===== src/rtl/riscv_pkg.sv =====
// Shared core definitions: data-memory op encodings and machine-timer register map.
package riscv_pkg;

  localparam logic [1:0]  DMEM_SIZE_NONE = 2'd0;
  localparam logic [1:0]  DMEM_SIZE_BYTE = 2'd1;
  localparam logic [1:0]  DMEM_SIZE_HALF = 2'd2;
  localparam logic [1:0]  DMEM_SIZE_WORD = 2'd3;
  localparam int unsigned DMEM_STORE_BIT = 2;

  localparam logic [3:0]  TIMER_OFF_MTIME_LO    = 4'h0;
  localparam logic [3:0]  TIMER_OFF_MTIME_HI    = 4'h4;
  localparam logic [3:0]  TIMER_OFF_MTIMECMP_LO = 4'h8;
  localparam logic [3:0]  TIMER_OFF_MTIMECMP_HI = 4'hC;

  localparam logic [31:0] TIMER_BASE = 32'h0000_8000;

  typedef enum logic [1:0] {
    TIMER_MTIME_LO    = TIMER_OFF_MTIME_LO[3:2],
    TIMER_MTIME_HI    = TIMER_OFF_MTIME_HI[3:2],
    TIMER_MTIMECMP_LO = TIMER_OFF_MTIMECMP_LO[3:2],
    TIMER_MTIMECMP_HI = TIMER_OFF_MTIMECMP_HI[3:2]
  } timer_word_e;

endpackage


===== src/rtl/riscv_timer_prescaler.sv =====
// Divides clk down to a one-cycle tick every PRESCALE cycles; PRESCALE=1 yields a constant tick.
module riscv_timer_prescaler
  import riscv_pkg::*;
#(
  parameter int unsigned PRESCALE = 1
) (
  input  logic clk,
  input  logic rst,
  output logic tick
);

  localparam int unsigned CW = (PRESCALE > 1) ? $clog2(PRESCALE) : 1;
  localparam logic [CW-1:0] LAST = CW'(PRESCALE - 1);

  logic [CW-1:0] count;

  // With PRESCALE=1 the count is pinned at 0 == LAST, so tick folds to a constant.
  assign tick = (count == LAST);

  always_ff @(posedge clk or posedge rst) begin
    if (rst)       count <= '0;
    else if (tick) count <= '0;
    else           count <= count + CW'(1);
  end

endmodule


===== src/rtl/riscv_timer.sv =====
// Memory-mapped 64-bit machine timer (mtime/mtimecmp) with level timer_irq.
// Optional RISCV_TIMER_SNAPSHOT_EN: a load of mtime lo snapshots mtime hi for a tear-free hi read.
module riscv_timer
  import riscv_pkg::*;
#(
  parameter int unsigned PRESCALE = 1,
  parameter logic [31:0] BASE     = TIMER_BASE
) (
  input  logic        clk,
  input  logic        rst,
  input  logic [2:0]  dmem_op,
  input  logic [31:0] addr,
  input  logic [31:0] wdata,
  output logic [31:0] rdata,
  output logic        rdata_valid,
  output logic        timer_irq
);

  logic        tick;
  logic        sel;
  logic        load;
  logic        store;
  timer_word_e word;
  logic [63:0] mtime;
  logic [63:0] mtimecmp;
  logic [31:0] mtime_hi_view;
  logic [31:0] read_word;
  logic [1:0]  unused_addr;

  assign unused_addr = addr[1:0];

  assign sel   = (dmem_op[1:0] != DMEM_SIZE_NONE) && (addr[31:4] == BASE[31:4]);
  assign word  = timer_word_e'(addr[3:2]);
  assign load  = sel && !dmem_op[DMEM_STORE_BIT];
  assign store = sel && dmem_op[DMEM_STORE_BIT] && (dmem_op[1:0] == DMEM_SIZE_WORD);

  riscv_timer_prescaler #(.PRESCALE(PRESCALE)) u_prescaler (
    .clk  (clk),
    .rst  (rst),
    .tick (tick)
  );

`ifdef RISCV_TIMER_SNAPSHOT_EN
  logic [31:0] shadow;

  always_ff @(posedge clk or posedge rst) begin
    if (rst)                                shadow <= '0;
    else if (load && word == TIMER_MTIME_LO) shadow <= mtime[63:32];
  end

  assign mtime_hi_view = shadow;
`else
  assign mtime_hi_view = mtime[63:32];
`endif

  always_comb begin
    read_word = '0;
    case (word)
      TIMER_MTIME_LO:    read_word = mtime[31:0];
      TIMER_MTIME_HI:    read_word = mtime_hi_view;
      TIMER_MTIMECMP_LO: read_word = mtimecmp[31:0];
      TIMER_MTIMECMP_HI: read_word = mtimecmp[63:32];
      default:           read_word = '0;
    endcase
  end

  // A store to either mtime half beats the tick; the other half is left alone.
  always_ff @(posedge clk or posedge rst) begin
    if (rst)                                  mtime <= '0;
    else if (store && word == TIMER_MTIME_LO) mtime[31:0]  <= wdata;
    else if (store && word == TIMER_MTIME_HI) mtime[63:32] <= wdata;
    else if (tick)                            mtime <= mtime + 64'd1;
  end

  always_ff @(posedge clk or posedge rst) begin
    if (rst)                                     mtimecmp <= '1;
    else if (store && word == TIMER_MTIMECMP_LO) mtimecmp[31:0]  <= wdata;
    else if (store && word == TIMER_MTIMECMP_HI) mtimecmp[63:32] <= wdata;
  end

  always_ff @(posedge clk or posedge rst) begin
    if (rst) begin
      rdata       <= '0;
      rdata_valid <= 1'b0;
      timer_irq   <= 1'b0;
    end else begin
      rdata_valid <= load;
      if (load) rdata <= read_word;
      timer_irq <= (mtime >= mtimecmp);
    end
  end

endmodule


===== config.mk =====
export PLATFORM = asap7
export DESIGN_NAME = riscv_timer
export DESIGN_NICKNAME = d
export VERILOG_FILES = /design/src/rtl/riscv_pkg.sv /design/src/rtl/riscv_timer_prescaler.sv /design/src/rtl/riscv_timer.sv
export SDC_FILE = /design/constraint.sdc
export NUM_CORES = 1
export LEC_CHECK = 0
export BUFFER_PORTS_ARGS = -buffer_cell BUFx4_ASAP7_75t_R
export CAP_MARGIN = 20
export CORE_ASPECT_RATIO = 1.1
export CORE_UTILIZATION = 55
export CORNER = WC
export DETAILED_ROUTE_END_ITERATION = 16
export MAX_ROUTING_LAYER = M5
export PLACE_DENSITY_LB_ADDON = 0.3
export SYNTH_ARGS = -nofsm -noshare
export SYNTH_HDL_FRONTEND = slang
export SYNTH_SLANG_ARGS = --single-unit

===== constraint.sdc =====
# times in ps, capacitances in fF
create_clock -name clk -period 1520 [get_ports clk]
set_input_delay 228 -clock clk [delete_from_list [all_inputs] [get_ports clk]]
set_output_delay 228 -clock clk [all_outputs]
set_load 2 [all_outputs]

**After elaboration in Yosys (flattened, before gate mapping)**

Index checks and enable logic that the tools add are counted.

- Register bits after elaboration: 163
- Input bits: 69
- Output and inout bits: 34
- Word-level logic and storage cells: 41

- $add $sub $neg: 2
- $lt $le $gt $ge: 1
- Equal/unequal tests: 8
- Mux-type cells: 6
- Bitwise operators: 2
- Reductions and logical operators: 14

Operators by type and width:

| kind | count |
|---|---|
| $pmux 32 s4 | 1 |
| $mux 32 | 3 |
| $add 64x1->64 const B | 1 |
| $ge 64x64->1 | 1 |
| $mux 64 | 1 |
| $eq 28x12->1 const B | 1 |
| $logic_and 1x1->1 | 8 |
| $eq 2x2->1 const B | 3 |
| $ne 2x2->1 const B | 3 |
| $reduce_and 2->1 | 3 |
| $eq 2x1->1 const B | 1 |
| $logic_not 2->1 | 1 |
| $not 1->1 | 2 |
| $reduce_bool 2->1 | 1 |
| $add 1x1->1 const B | 1 |
| $logic_not 1->1 | 1 |
| $mux 1 | 1 |

**Logic depth before layout (Yosys ltp)**

Gate-level depths: netlist of run 1.

- Depth in word-level cells: 7
- Mapped depth: 12
- Mapped depth without buffers: 8

**Hierarchy**

Synthesis of run 1 repeated with hierarchy kept, for this count alone.

- Cells, all modules: 1170
- Area total of the unflattened synthesis: 158.412 sq um

By module, submodules not included:

| module | instances | cells an instance | area each (sq um) | sequential area each (sq um) |
|---|---|---|---|---|
| riscv_timer | 1 | 1168 | 158.295 | 61.411 |
| riscv_timer_prescaler | 1 | 2 | 0.117 | 0.000 |

**Worst setup path before layout of run 1**

No wires, ideal clock.

- Kind: input-to-reg
- Start: input port addr[24]
- End: register mtimecmp[17]
- Library setup time: 34.1 ps
- Data arrival time: 677.4 ps
- Required time: 1485.9 ps
- Slack: 808.5 ps
- Stages on the path: 10
- Path buffers: 2
- Cell sequence: OR4x1 OR5x1 OR4x1 NOR2x1 INVx1 OR3x1 BUFx2 BUFx2 NAND2x1 OA21x2

- Longest elaborated chain between the ends: 5

Ends and longest elaborated chain:

| what | RTL line | text |
|---|---|---|
| from (decl) | riscv_timer.sv:12 | `input logic [31:0] addr,` |
| $eq 28x12->1 | riscv_timer.sv:32 | `assign sel = (dmem_op[1:0] != DMEM_SIZE_NONE) && (addr[31:4] == BASE[31:4]);` |
| $logic_and 1x1->1 | riscv_timer.sv:32 |  |
| $logic_and 1x1->1 (2 in series) | riscv_timer.sv:35 | `assign store = sel && dmem_op[DMEM_STORE_BIT] && (dmem_op[1:0] == DMEM_SIZE_WORD);` |
| $logic_and 1x1->1 | riscv_timer.sv:77 | `else if (store && word == TIMER_MTIMECMP_LO) mtimecmp[31:0] <= wdata;` |
| to (signal assigned) | riscv_timer.sv:77 |  |
| to (decl) | riscv_timer.sv:25 | `logic [63:0] mtimecmp;` |

No other way between the ends.
A chain may end at the register's enable or synchronous reset.

**Worst setup path in the final report of run 1**

- Start: input port addr[9]
- End: register mtime[18]

- Longest elaborated chain between the ends: 7
- Elaborated cells on any way between the ends: 10
- Classes of those cells: 3 x eq/ne; 1 x mux; 6 x reduce/logical

Ends and longest elaborated chain:

| what | RTL line | text |
|---|---|---|
| $eq 28x12->1 * | riscv_timer.sv:32 |  |
| $logic_and 1x1->1 * | riscv_timer.sv:32 |  |
| $logic_and 1x1->1 * (2 in series) | riscv_timer.sv:35 |  |
| $logic_and 1x1->1, on equally long branches | riscv_timer.sv:70, riscv_timer.sv:71 |  |
| $ne 2x2->1 (no source line) | n/a |  |
| $reduce_and 2->1 (no source line) | n/a |  |
| to (signal assigned) | riscv_timer.sv:70 | `else if (store && word == TIMER_MTIME_LO) mtime[31:0] <= wdata;` |
| to (signal assigned) | riscv_timer.sv:72 | `else if (tick) mtime <= mtime + 64'd1;` |
| to (decl) | riscv_timer.sv:24 | `logic [63:0] mtime;` |

Every way passes the cells marked *; elsewhere a longest branch is shown, timed or not.

==> reports/qor.yml, run 1 <==
timing:
  fin_setup_tns_ps: 0
  hold_viol_final: 0
  rsz0062_at_grt: "no"
  finalHoldWorstSlack_ps: 103
  tightest_slew_ps: 231
  layout_setup_ws_ps: 649
  drv_slew: 0
  timing.final.crit_share: 0.573
  fin_skew_ps: 8.59
  fmax_mhz: 1150
  layout_min_cycle_time_ps: 871
  relSlewSlack: 0.279
  setup_viol: 0
place:
  dp_hpwl_um: 2520
  port_buffers: 100
  gp_congestion: 0.638
  post_dp_cell_area_um2: 175
  pre_cts_ws_ps: 544
  placed_cells: 1511
critical_path:
  cp_max_fo: 49
  required_ps: 1600
  cp-end-kind: "register"
  arrival_ps: 951
  startpoint_type: "primary input"
  timing.rr.start: "mtime[7]$_DFFE_PP0P_"
  path_class: "in2reg"
  startpoint: "addr[9]"
power:
  leakagePower_nw: 2200
  power_mw: 0.187
  peakVddDrop_mv: 0.604
  power.density_mw_per_mm2: 1040
detailed_routing:
  wire_per_inst_um: 2.42
  drt-initial-drc-count: 355
  dr_wl_m3_um: 1940
  routed_wl_um: 3720
  drt_pass1_iterations: 5
  wl_m2_um: 1240
  wl_m4_um: 438
  viasPerCell: 8.08
  route.vias.total: 12500
  drcViolationCount: 0
  ant_nets: 0
finish:
  final_cell_mix: "162 x DFFASRHQNx1, 162 x TIEHIx1, 140 x NAND2x1, 136 x INVx1, 117 x OA21x2"
  drive_above_1_share: 0.315
  num_antenna_cells: 0
  synthToLayoutAreaGrowth_pct: 13.3
  design_area_um2: 180
  final_cells: 1541
  layout.nets: 1469
  post-route-util: 0.636
global_route:
  grt_overflow: 0
  grt_pass1_vias: 11100
  grtUsagem4: 0.0271
  grt_max_degree: 65
  grt_usage: 0.162
  grt_use_m3: 0.267
  m2_usage: 0.284
  grt_pass1_wl_um: 5740
  grt.busiest_layer: "M2"
logic_synthesis:
  syn_area_per_cell_um2: 0.134
  synth.ff_latch_count: 162
  synthArstFlopShare: 1.00
  synthCells: 1188
  ys_types: 46
  netlist_area_um2: 159
  yosysWarnings: 1
  ys_seq_area_frac: 0.386
  synth_flop_cell: "DFFASRHQNx1"
clock_network:
  holdBufCountCts: 0
  worstSkewPairLatency_ps: 128
  cts-root-buf: "BUFx4"
  cts_resized: 0
  cts.clk_slew.worst_paths_ps: 23
  cts_num_sinks: 162
  clk_path_buf_depth: 2
  numCtsBuffers: 17
  htree_levels: 4
  cts_tree: "done"
  postCtsSetupBuffers: 0
floorplan:
  die-area_um2: 361
  die_w_um: 18.2
  start_util: 0.561
  boundaryPins: 103
  core.rowCount: 65
  die_h_um: 19.8
  core_area_um2: 283
job:
  cap_violations: 0
status:
  outcome: "finished clean"
min_path:
  hold_class: "reg2reg"
  worstHoldStart: "mtime[47]$_DFFE_PP0P_"
==> Yosys cell counts (all sizes together) (13+ instances only) <==
cell type,count,share of area
NAND2,140,0.077
OR3,68,0.037
OA21,117,0.075
AO32,38,0.028
NOR2,39,0.021
DFFASRHQN,162,0.39
MAJ,17,0.014
OAI21,22,0.016
OR5,13,0.0097
INV,138,0.038
OR4,27,0.018
AO21,88,0.049
OA211,72,0.053
OR2,18,0.010
XNOR2,26,0.026
BUF,81,0.040
AO22,17,0.014
AND2,16,0.0088
==> layer usage <==
metal  part of all wire  up-vias
M1                    -     4471
M2                 0.33     6925
M3                 0.52      946
M4                 0.12      114
M5                0.028        0
M6                    0        0
M7                    0        -
==> power breakdown <==
part	switching [mW]	internal, mW
logic	0.0124	0.00919
clock network	0.0375	0.0515
registers	0.00224	0.0725
total	0.0522	0.133
==> worst max-delay path, cell delays in order <==
cell and delay, ps:
BUFx4 35, OR4x1 57, OR5x1 73, OR3x1 51, OR4x1 60, BUFx3 84, NOR2x1 132, BUFx2 110
OR2x2 61, OAI21x1 20, AOI22x1 27
==> cells by family after synthesis <==
group,after synthesis,share of synthesized area
flip-flops,162,0.386
AND/OR/NAND/NOR,343,0.197
AO/OA/AOI/OAI,409,0.287
buffers and inverters,219,0.0781
other,1,0.000275
XOR/XNOR,37,0.0373
adder cells (fa/ha/maj),17,0.0140
==> cell type report <==
class,instances,area [um^2]
clock inverter,6,0.496
multi-input combinational,806,85.1
tie,162,7.09
clock buffer,24,4.71
fill,1563,103
inverter,138,6.09
timing repair buffer,113,11.4
sequential,162,61.4
tap,130,3.79
==> registers in the layout, indices dropped and copies added, names as in the netlist <==
signal and cells:
mtime 64, mtimecmp 64, rdata_valid 1, timer_irq 1, rdata 32
==> worst paths after layout <==
| check | endpoint | slack (ps) | depth (start not counted) |
|---|---|---|---|
| min in group asynchronous | rdata[17]$_DFFE_PP0P_ | 151 | 2 |
| min | mtime[47]$_DFFE_PP0P_ | 103 | 1 |
| max reg2reg | mtime[59]$_DFFE_PP0P_ | 761 | 8 |
| max | mtime[18]$_DFFE_PP0P_ | 649 | 11 |
| max in group asynchronous | mtimecmp[3]$_DFFE_PP1P_ | 1088 | 3 |
| min reg2reg | mtime[47]$_DFFE_PP0P_ | 103 | 1 |
Note: power is estimated with default switching activity, not from simulation.
==> run 2: changes to the inputs <==
==> constraint.sdc (replaced) <==
# times in ps, capacitances in fF
create_clock -name clk -period 700 [get_ports clk]
set_input_delay 105 -clock clk [delete_from_list [all_inputs] [get_ports clk]]
set_output_delay 105 -clock clk [all_outputs]
set_load 2 [all_outputs]
==> run 2 against run 1 <==
  * Hold slack worse by 82 ps
  * Clock skew is 2.1 ps higher
  * Clock power is 110% higher
  * Core utilization is 1.3 points higher
  * Cell area is 2.1% higher
  * Register-to-register slack worse by 750 ps
  * Setup slack worse by 640 ps
  * Non-clock buffer count is 50 higher
  * Clock-buffer cell count stayed put
  * Final cell count is 3.2% higher
  * Power is 110% higher
  * Critical endpoint is now mtime[59]$_DFFE_PP0P_
==> reports/qor.yml, run 2 (synthesis results as in run 1) <==
timing:
  fin_setup_tns_ps: 0  # unchanged
  timing.final.crit_share: 0.984
  layout_min_cycle_time_ps: 689
  rsz0062_at_grt: "no"
  finalHoldWorstSlack_ps: 20.8  # -82.4 ps
  hold_viol_final: 0  # unchanged
  layout_setup_ws_ps: 11.2  # -638 ps
  drv_slew: 0  # unchanged
  setup_viol: 0  # unchanged
  relSlewSlack: 0.220  # -0.0587
  tightest_slew_ps: 249  # +18.8 ps
  fmax_mhz: 1450
  fin_skew_ps: 10.7  # +2.12 ps
clock_network:
  numCtsBuffers: 17  # unchanged
  htree_levels: 4  # unchanged
  holdBufCountCts: 0  # unchanged
  cts_num_sinks: 162  # unchanged
  clk_path_buf_depth: 2  # unchanged
  worstSkewPairLatency_ps: 130  # +2 ps
  cts_resized: 0  # unchanged
  cts-root-buf: "BUFx4"
  cts.clk_slew.worst_paths_ps: 25  # +2 ps
  cts_tree: "done"
  postCtsSetupBuffers: 0  # unchanged
finish:
  final_cell_mix: "162 x DFFASRHQNx1, 162 x TIEHIx1, 140 x NAND2x1, 136 x INVx1, 117 x OA21x2"
  design_area_um2: 184  # +2.1%
  num_antenna_cells: 0  # unchanged
  drive_above_1_share: 0.339  # +0.0234
  synthToLayoutAreaGrowth_pct: 15.6
  reg.largest.list: "mtime x64, mtimecmp x64, rdata x32"
  layout.nets: 1519  # +3.4%
detailed_routing:
  routed_wl_um: 3720  # -0.11%
  wire_per_inst_um: 2.34  # -3.2%
  ant_nets: 0  # unchanged
  route.vias.total: 12700  # +2.3%
  drt_pass1_iterations: 4  # -1
  drt-initial-drc-count: 453  # +28%
  viasPerCell: 8.01  # -0.91%
  drcViolationCount: 0  # unchanged
job:
  cap_violations: 0  # unchanged
power:
  peakVddDrop_mv: 1.41  # +130%
  power.density_mw_per_mm2: 2180  # +110%
  leakagePower_nw: 2290  # +4.3%
critical_path:
  path_buf_inv: 0  # -3
  cpMostUsedCell: "OR5x1"
  crit_family: "simple AND/OR/NAND/NOR gates"
  timing.rr.start: "mtime[29]$_DFFE_PP0P_"
  path_cells: "OR5x1, OR3x1, OR5x1, OR5x2, OR5x1, NOR2x1, AO32x1, AO22x2"
  path_class: "reg2reg"
  arrival_ps: 784  # -167 ps
  required_ps: 795  # -805 ps
  cpPeakStageDelay_ps: 110  # -22 ps
  slowest_stage: "OR5x2"
  startpoint_type: "register"
  startpoint: "mtime[29]$_DFFE_PP0P_"
  cp_max_fo: 7  # -86%
  cp-end-kind: "register"
global_route:
  grt_max_degree: 63  # -3.1%
  grt_usage: 0.165  # +0.00244
  grt_pass1_vias: 11400  # +2.3%
  grt_pass1_wl_um: 5860  # +2.1%
  grt_overflow: 0  # unchanged
floorplan:
  die-area_um2: 361  # unchanged
  core_area_um2: 283  # unchanged
  die_w_um: 18.2  # unchanged
  core.rowCount: 65  # unchanged
  start_util: 0.561  # unchanged
  boundaryPins: 103  # unchanged
  die_h_um: 19.8  # unchanged
place:
  gp_congestion: 0.682  # +7.0%
  dp_hpwl_um: 2730  # +8.2%
  pre_cts_ws_ps: 29.6  # -515 ps
  post_dp_cell_area_um2: 179  # +2.2%
  port_buffers: 100  # unchanged
status:
  outcome: "finished clean"
min_path:
  hold_class: "in2async"
-- run 2: metal layers --
layer | GRT usage | part of all wire | wire [um]
M7 | - | 0 | 0
M3 | 0.267 | 0.51 | 1910
M6 | - | 0 | 0
M4 | 0.0240 | 0.13 | 465
M5 | 0.0270 | 0.027 | 101
M2 | 0.298 | 0.33 | 1240
-- run 2: through the flow --
step | total power, mW | utilization | std cells
after global routing | 0.412 | 0.649 | 1591
final | 0.402 | 0.649 | 1591
after global placement | 0.215 | 0.631 | 1561
after detailed placement | 0.215 | 0.631 | 1561
after floorplan | 0.200 | - | 1349
after CTS | 0.402 | 0.649 | 1591
-- run 2: worst reg2reg max path, stage by stage (launching register included) --
cell and delay (ps):
DFFASRHQNx1 105, OR5x1 93, OR3x1 58, OR5x1 87, OR5x2 110, OR5x1 94, NOR2x1 32, AO32x1 44
AO22x2 34
-- run 2: where the power goes --
part	switching (mW)	internal (mW)
registers	0.00377	0.157
clock network	0.0817	0.108
logic	0.0281	0.0207
-- run 2: worst paths after layout --
kind / end / slack [ps] / cells after the start
min reg2reg: rdata[10]$_DFFE_PP0P_ / 106 / 2
max reg2reg: mtime[59]$_DFFE_PP0P_ / 11 / 8
min: mtime[52]$_DFFE_PP0P_ / 21 / 2
max in group asynchronous: mtimecmp[51]$_DFFE_PP1P_ / 458 / 3
min in group clk: mtimecmp[5]$_DFFE_PP1P_ / 24 / 2
max: mtime[59]$_DFFE_PP0P_ / 11 / 8
-- run 2: area by class of cell --
type	count	area (um^2)
clock buffer	24	4.53
sequential	162	61.4
tap	130	3.79
multi-input combinational	806	85.1
tie	162	7.09
fill	1521	99.5
clock inverter	6	0.510
timing repair buffer	163	15.3
inverter	138	6.12
==> run 3: changes to the inputs <==
--- a/config.mk
+++ b/config.mk
@@ -11,6 +11,7 @@
 export CORE_UTILIZATION = 55
 export CORNER = WC
 export DETAILED_ROUTE_END_ITERATION = 16
+export GPL_TIMING_DRIVEN = 0
 export MAX_ROUTING_LAYER = M5
 export PLACE_DENSITY_LB_ADDON = 0.3
 export SYNTH_ARGS = -nofsm -noshare
==> run 3 against run 2 <==
  * Setup slack got worse by 4.7 ps
  * Non-clock buffer count up 41
  * Routed wire length is 15% higher
  * Critical path depth is 2 higher
  * Via count grew 4.6%
  * Final cell count rose by 2.6%
  * Die area is the same
  * Sequential power is essentially flat
  * Clock power fell by 4%
  * Core utilization increased by 1.3 points
  * Power shrank 0.43%
  * Largest cell class unchanged
  * Largest power group unchanged
  * Highest routed layer unchanged
==> reports/qor.yml, run 3 (synthesis results as in run 1) <==
detailed_routing:
  wl_m4_um: 566  # +22%
  wl_m2_um: 1320  # +6.6%
  drt_pass1_iterations: 4  # unchanged
  ant_nets: 0  # unchanged
  drcViolationCount: 0  # unchanged
  dr_wl_m3_um: 2260  # +18%
  routed_wl_um: 4280  # +15%
  wire_per_inst_um: 2.62  # +12%
  viasPerCell: 8.16  # +1.9%
  drt-initial-drc-count: 340  # -25%
  route.vias.total: 13300  # +4.6%
floorplan:
  die_h_um: 19.8  # unchanged
  die-area_um2: 361  # unchanged
  core.rowCount: 65  # unchanged
  die_w_um: 18.2  # unchanged
  boundaryPins: 103  # unchanged
  start_util: 0.561  # unchanged
  core_area_um2: 283  # unchanged
finish:
  fillers: 1548  # +1.8%
  final_cell_mix: "162 x DFFASRHQNx1, 162 x TIEHIx1, 140 x NAND2x1, 137 x INVx1, 117 x OA21x2"
  layout.nets: 1560  # +2.7%
  design_area_um2: 188  # +2.0%
  reg.largest.list: "mtime x64, mtimecmp x64, rdata x32"
  synthToLayoutAreaGrowth_pct: 17.9
  drive_above_1_share: 0.357  # +0.0178
  multi_input_area_um2: 85.1  # unchanged
  num_antenna_cells: 0  # unchanged
  seq_area_um2: 61.4  # unchanged
  post-route-util: 0.662  # +0.0129
timing:
  timing.final.crit_share: 0.991  # +0.00667
  relSlewSlack: 0.461  # +0.240
  layout_min_cycle_time_ps: 693  # +4.67 ps
  drv_slew: 0  # unchanged
  hold_viol_final: 0  # unchanged
  finalHoldWorstSlack_ps: 15.6  # -5.18 ps
  fin_setup_tns_ps: 0  # unchanged
  fin_skew_ps: 8.88  # -1.82 ps
  fmax_mhz: 1440  # -0.67%
  rsz0062_at_grt: "yes"
  setup_viol: 0  # unchanged
  tightest_slew_ps: 173  # -76.9 ps
clock_network:
  cts_num_sinks: 162  # unchanged
  numCtsBuffers: 17  # unchanged
  holdBufCountCts: 0  # unchanged
  htree_levels: 4  # unchanged
  cts-root-buf: "BUFx4"
  cts_resized: 0  # unchanged
  worstSkewPairLatency_ps: 129  # about the same
  cts_tree: "done"
  clk_path_buf_depth: 2  # unchanged
  cts.clk_slew.worst_paths_ps: 26  # about the same
critical_path:
  startpoint_type: "register"
  crit_family: "simple AND/OR/NAND/NOR gates"
  timing.rr.start: "mtime[7]$_DFFE_PP0P_"
  cp-end-kind: "register"
  cpPeakStageDelay_ps: 105  # -5 ps
  slowest_stage: "OR5x2"
  required_ps: 796  # about the same
  path_class: "reg2reg"
  cp_max_fo: 7  # unchanged
  path_cells: "BUFx6f, OR4x1, OR4x1, BUFx6f, OR3x2, OR5x2, OR5x1, NOR2x1, AO32x1, AO22x2"
  startpoint: "mtime[7]$_DFFE_PP0P_"
  arrival_ps: 789  # +5 ps
  path_buf_inv: 2  # +2
power:
  leakagePower_nw: 2370  # +3.5%
  power_mw: 0.400  # -0.43%
  peakVddDrop_mv: 1.32  # -6.2%
  power.density_mw_per_mm2: 2130  # -2.4%
global_route:
  grt_max_degree: 48  # -24%
  grt_pass1_wl_um: 6440  # +9.9%
  grt_usage: 0.187  # +0.0223
  grt_overflow: 0  # unchanged
  grt_pass1_vias: 11900  # +4.4%
status:
  outcome: "finished clean"
place:
  dp_hpwl_um: 3200  # +17%
  post_dp_cell_area_um2: 181  # +1.3%
  port_buffers: 98  # -2.0%
  gp_congestion: 0.746  # +9.3%
min_path:
  hold_class: "in2async"
job:
  cap_violations: 0  # unchanged
## run 3: final cells by class
type,count,area share
buffer,80,0.0337
inverter,138,0.0326
timing repair buffer,124,0.0686
tie,162,0.0378
clock buffer,20,0.0205
tap,130,0.0202
clock inverter,11,0.00513
multi-input combinational,806,0.454
sequential,162,0.327
## run 3: worst paths after layout
path | to | cells past startpoint | slack [ps]
setup / recovery | mtime[59]$_DFFE_PP0P_ | 10 | 7
hold / removal | rdata[16]$_DFFE_PP0P_ | 2 | 16
setup reg to reg | mtime[59]$_DFFE_PP0P_ | 10 | 7
hold reg to reg | mtime[47]$_DFFE_PP0P_ | 1 | 105
max in group asynchronous | mtimecmp[3]$_DFFE_PP1P_ | 4 | 466
min in group clk | mtimecmp[54]$_DFFE_PP1P_ | 2 | 25
## run 3: what timing repair did
| action | 4_1_cts | 5_1_grt |
|---|---|---|
| setup buffers | 7 | 16 |
| endpoints found under the setup margin | 6 | 6 |
| pin swaps | 7 | 11 |
| hold endpoints to repair | 0 | 0 |
## run 3: metrics by stage
step / std cells / worst slack, ps
after floorplan: 1349 / 14.4
after global placement: 1577 / -193
after detailed placement: 1580 / -18.5
after CTS: 1618 / 0.225
after global routing: 1633 / -5.14
final: 1633 / 6.51
## run 3: report_power, final
part / internal [mW] / leakage (nW) / switching, mW
Sequential: 0.157 / 391 / 0.00391
Combinational: 0.0242 / 1890 / 0.0303
Clock: 0.0956 / 94.5 / 0.0862
Total: 0.277 / 2370 / 0.120
## run 3: metal layers
metal | track usage | up-vias | part of all wire
M1 | - | 4654 | -
M3 | 0.315 | 1170 | 0.53
M4 | 0.0264 | 144 | 0.13
M2 | 0.323 | 7360 | 0.31
M6 | - | 0 | 0
M5 | 0.0326 | 0 | 0.030
M7 | - | - | 0
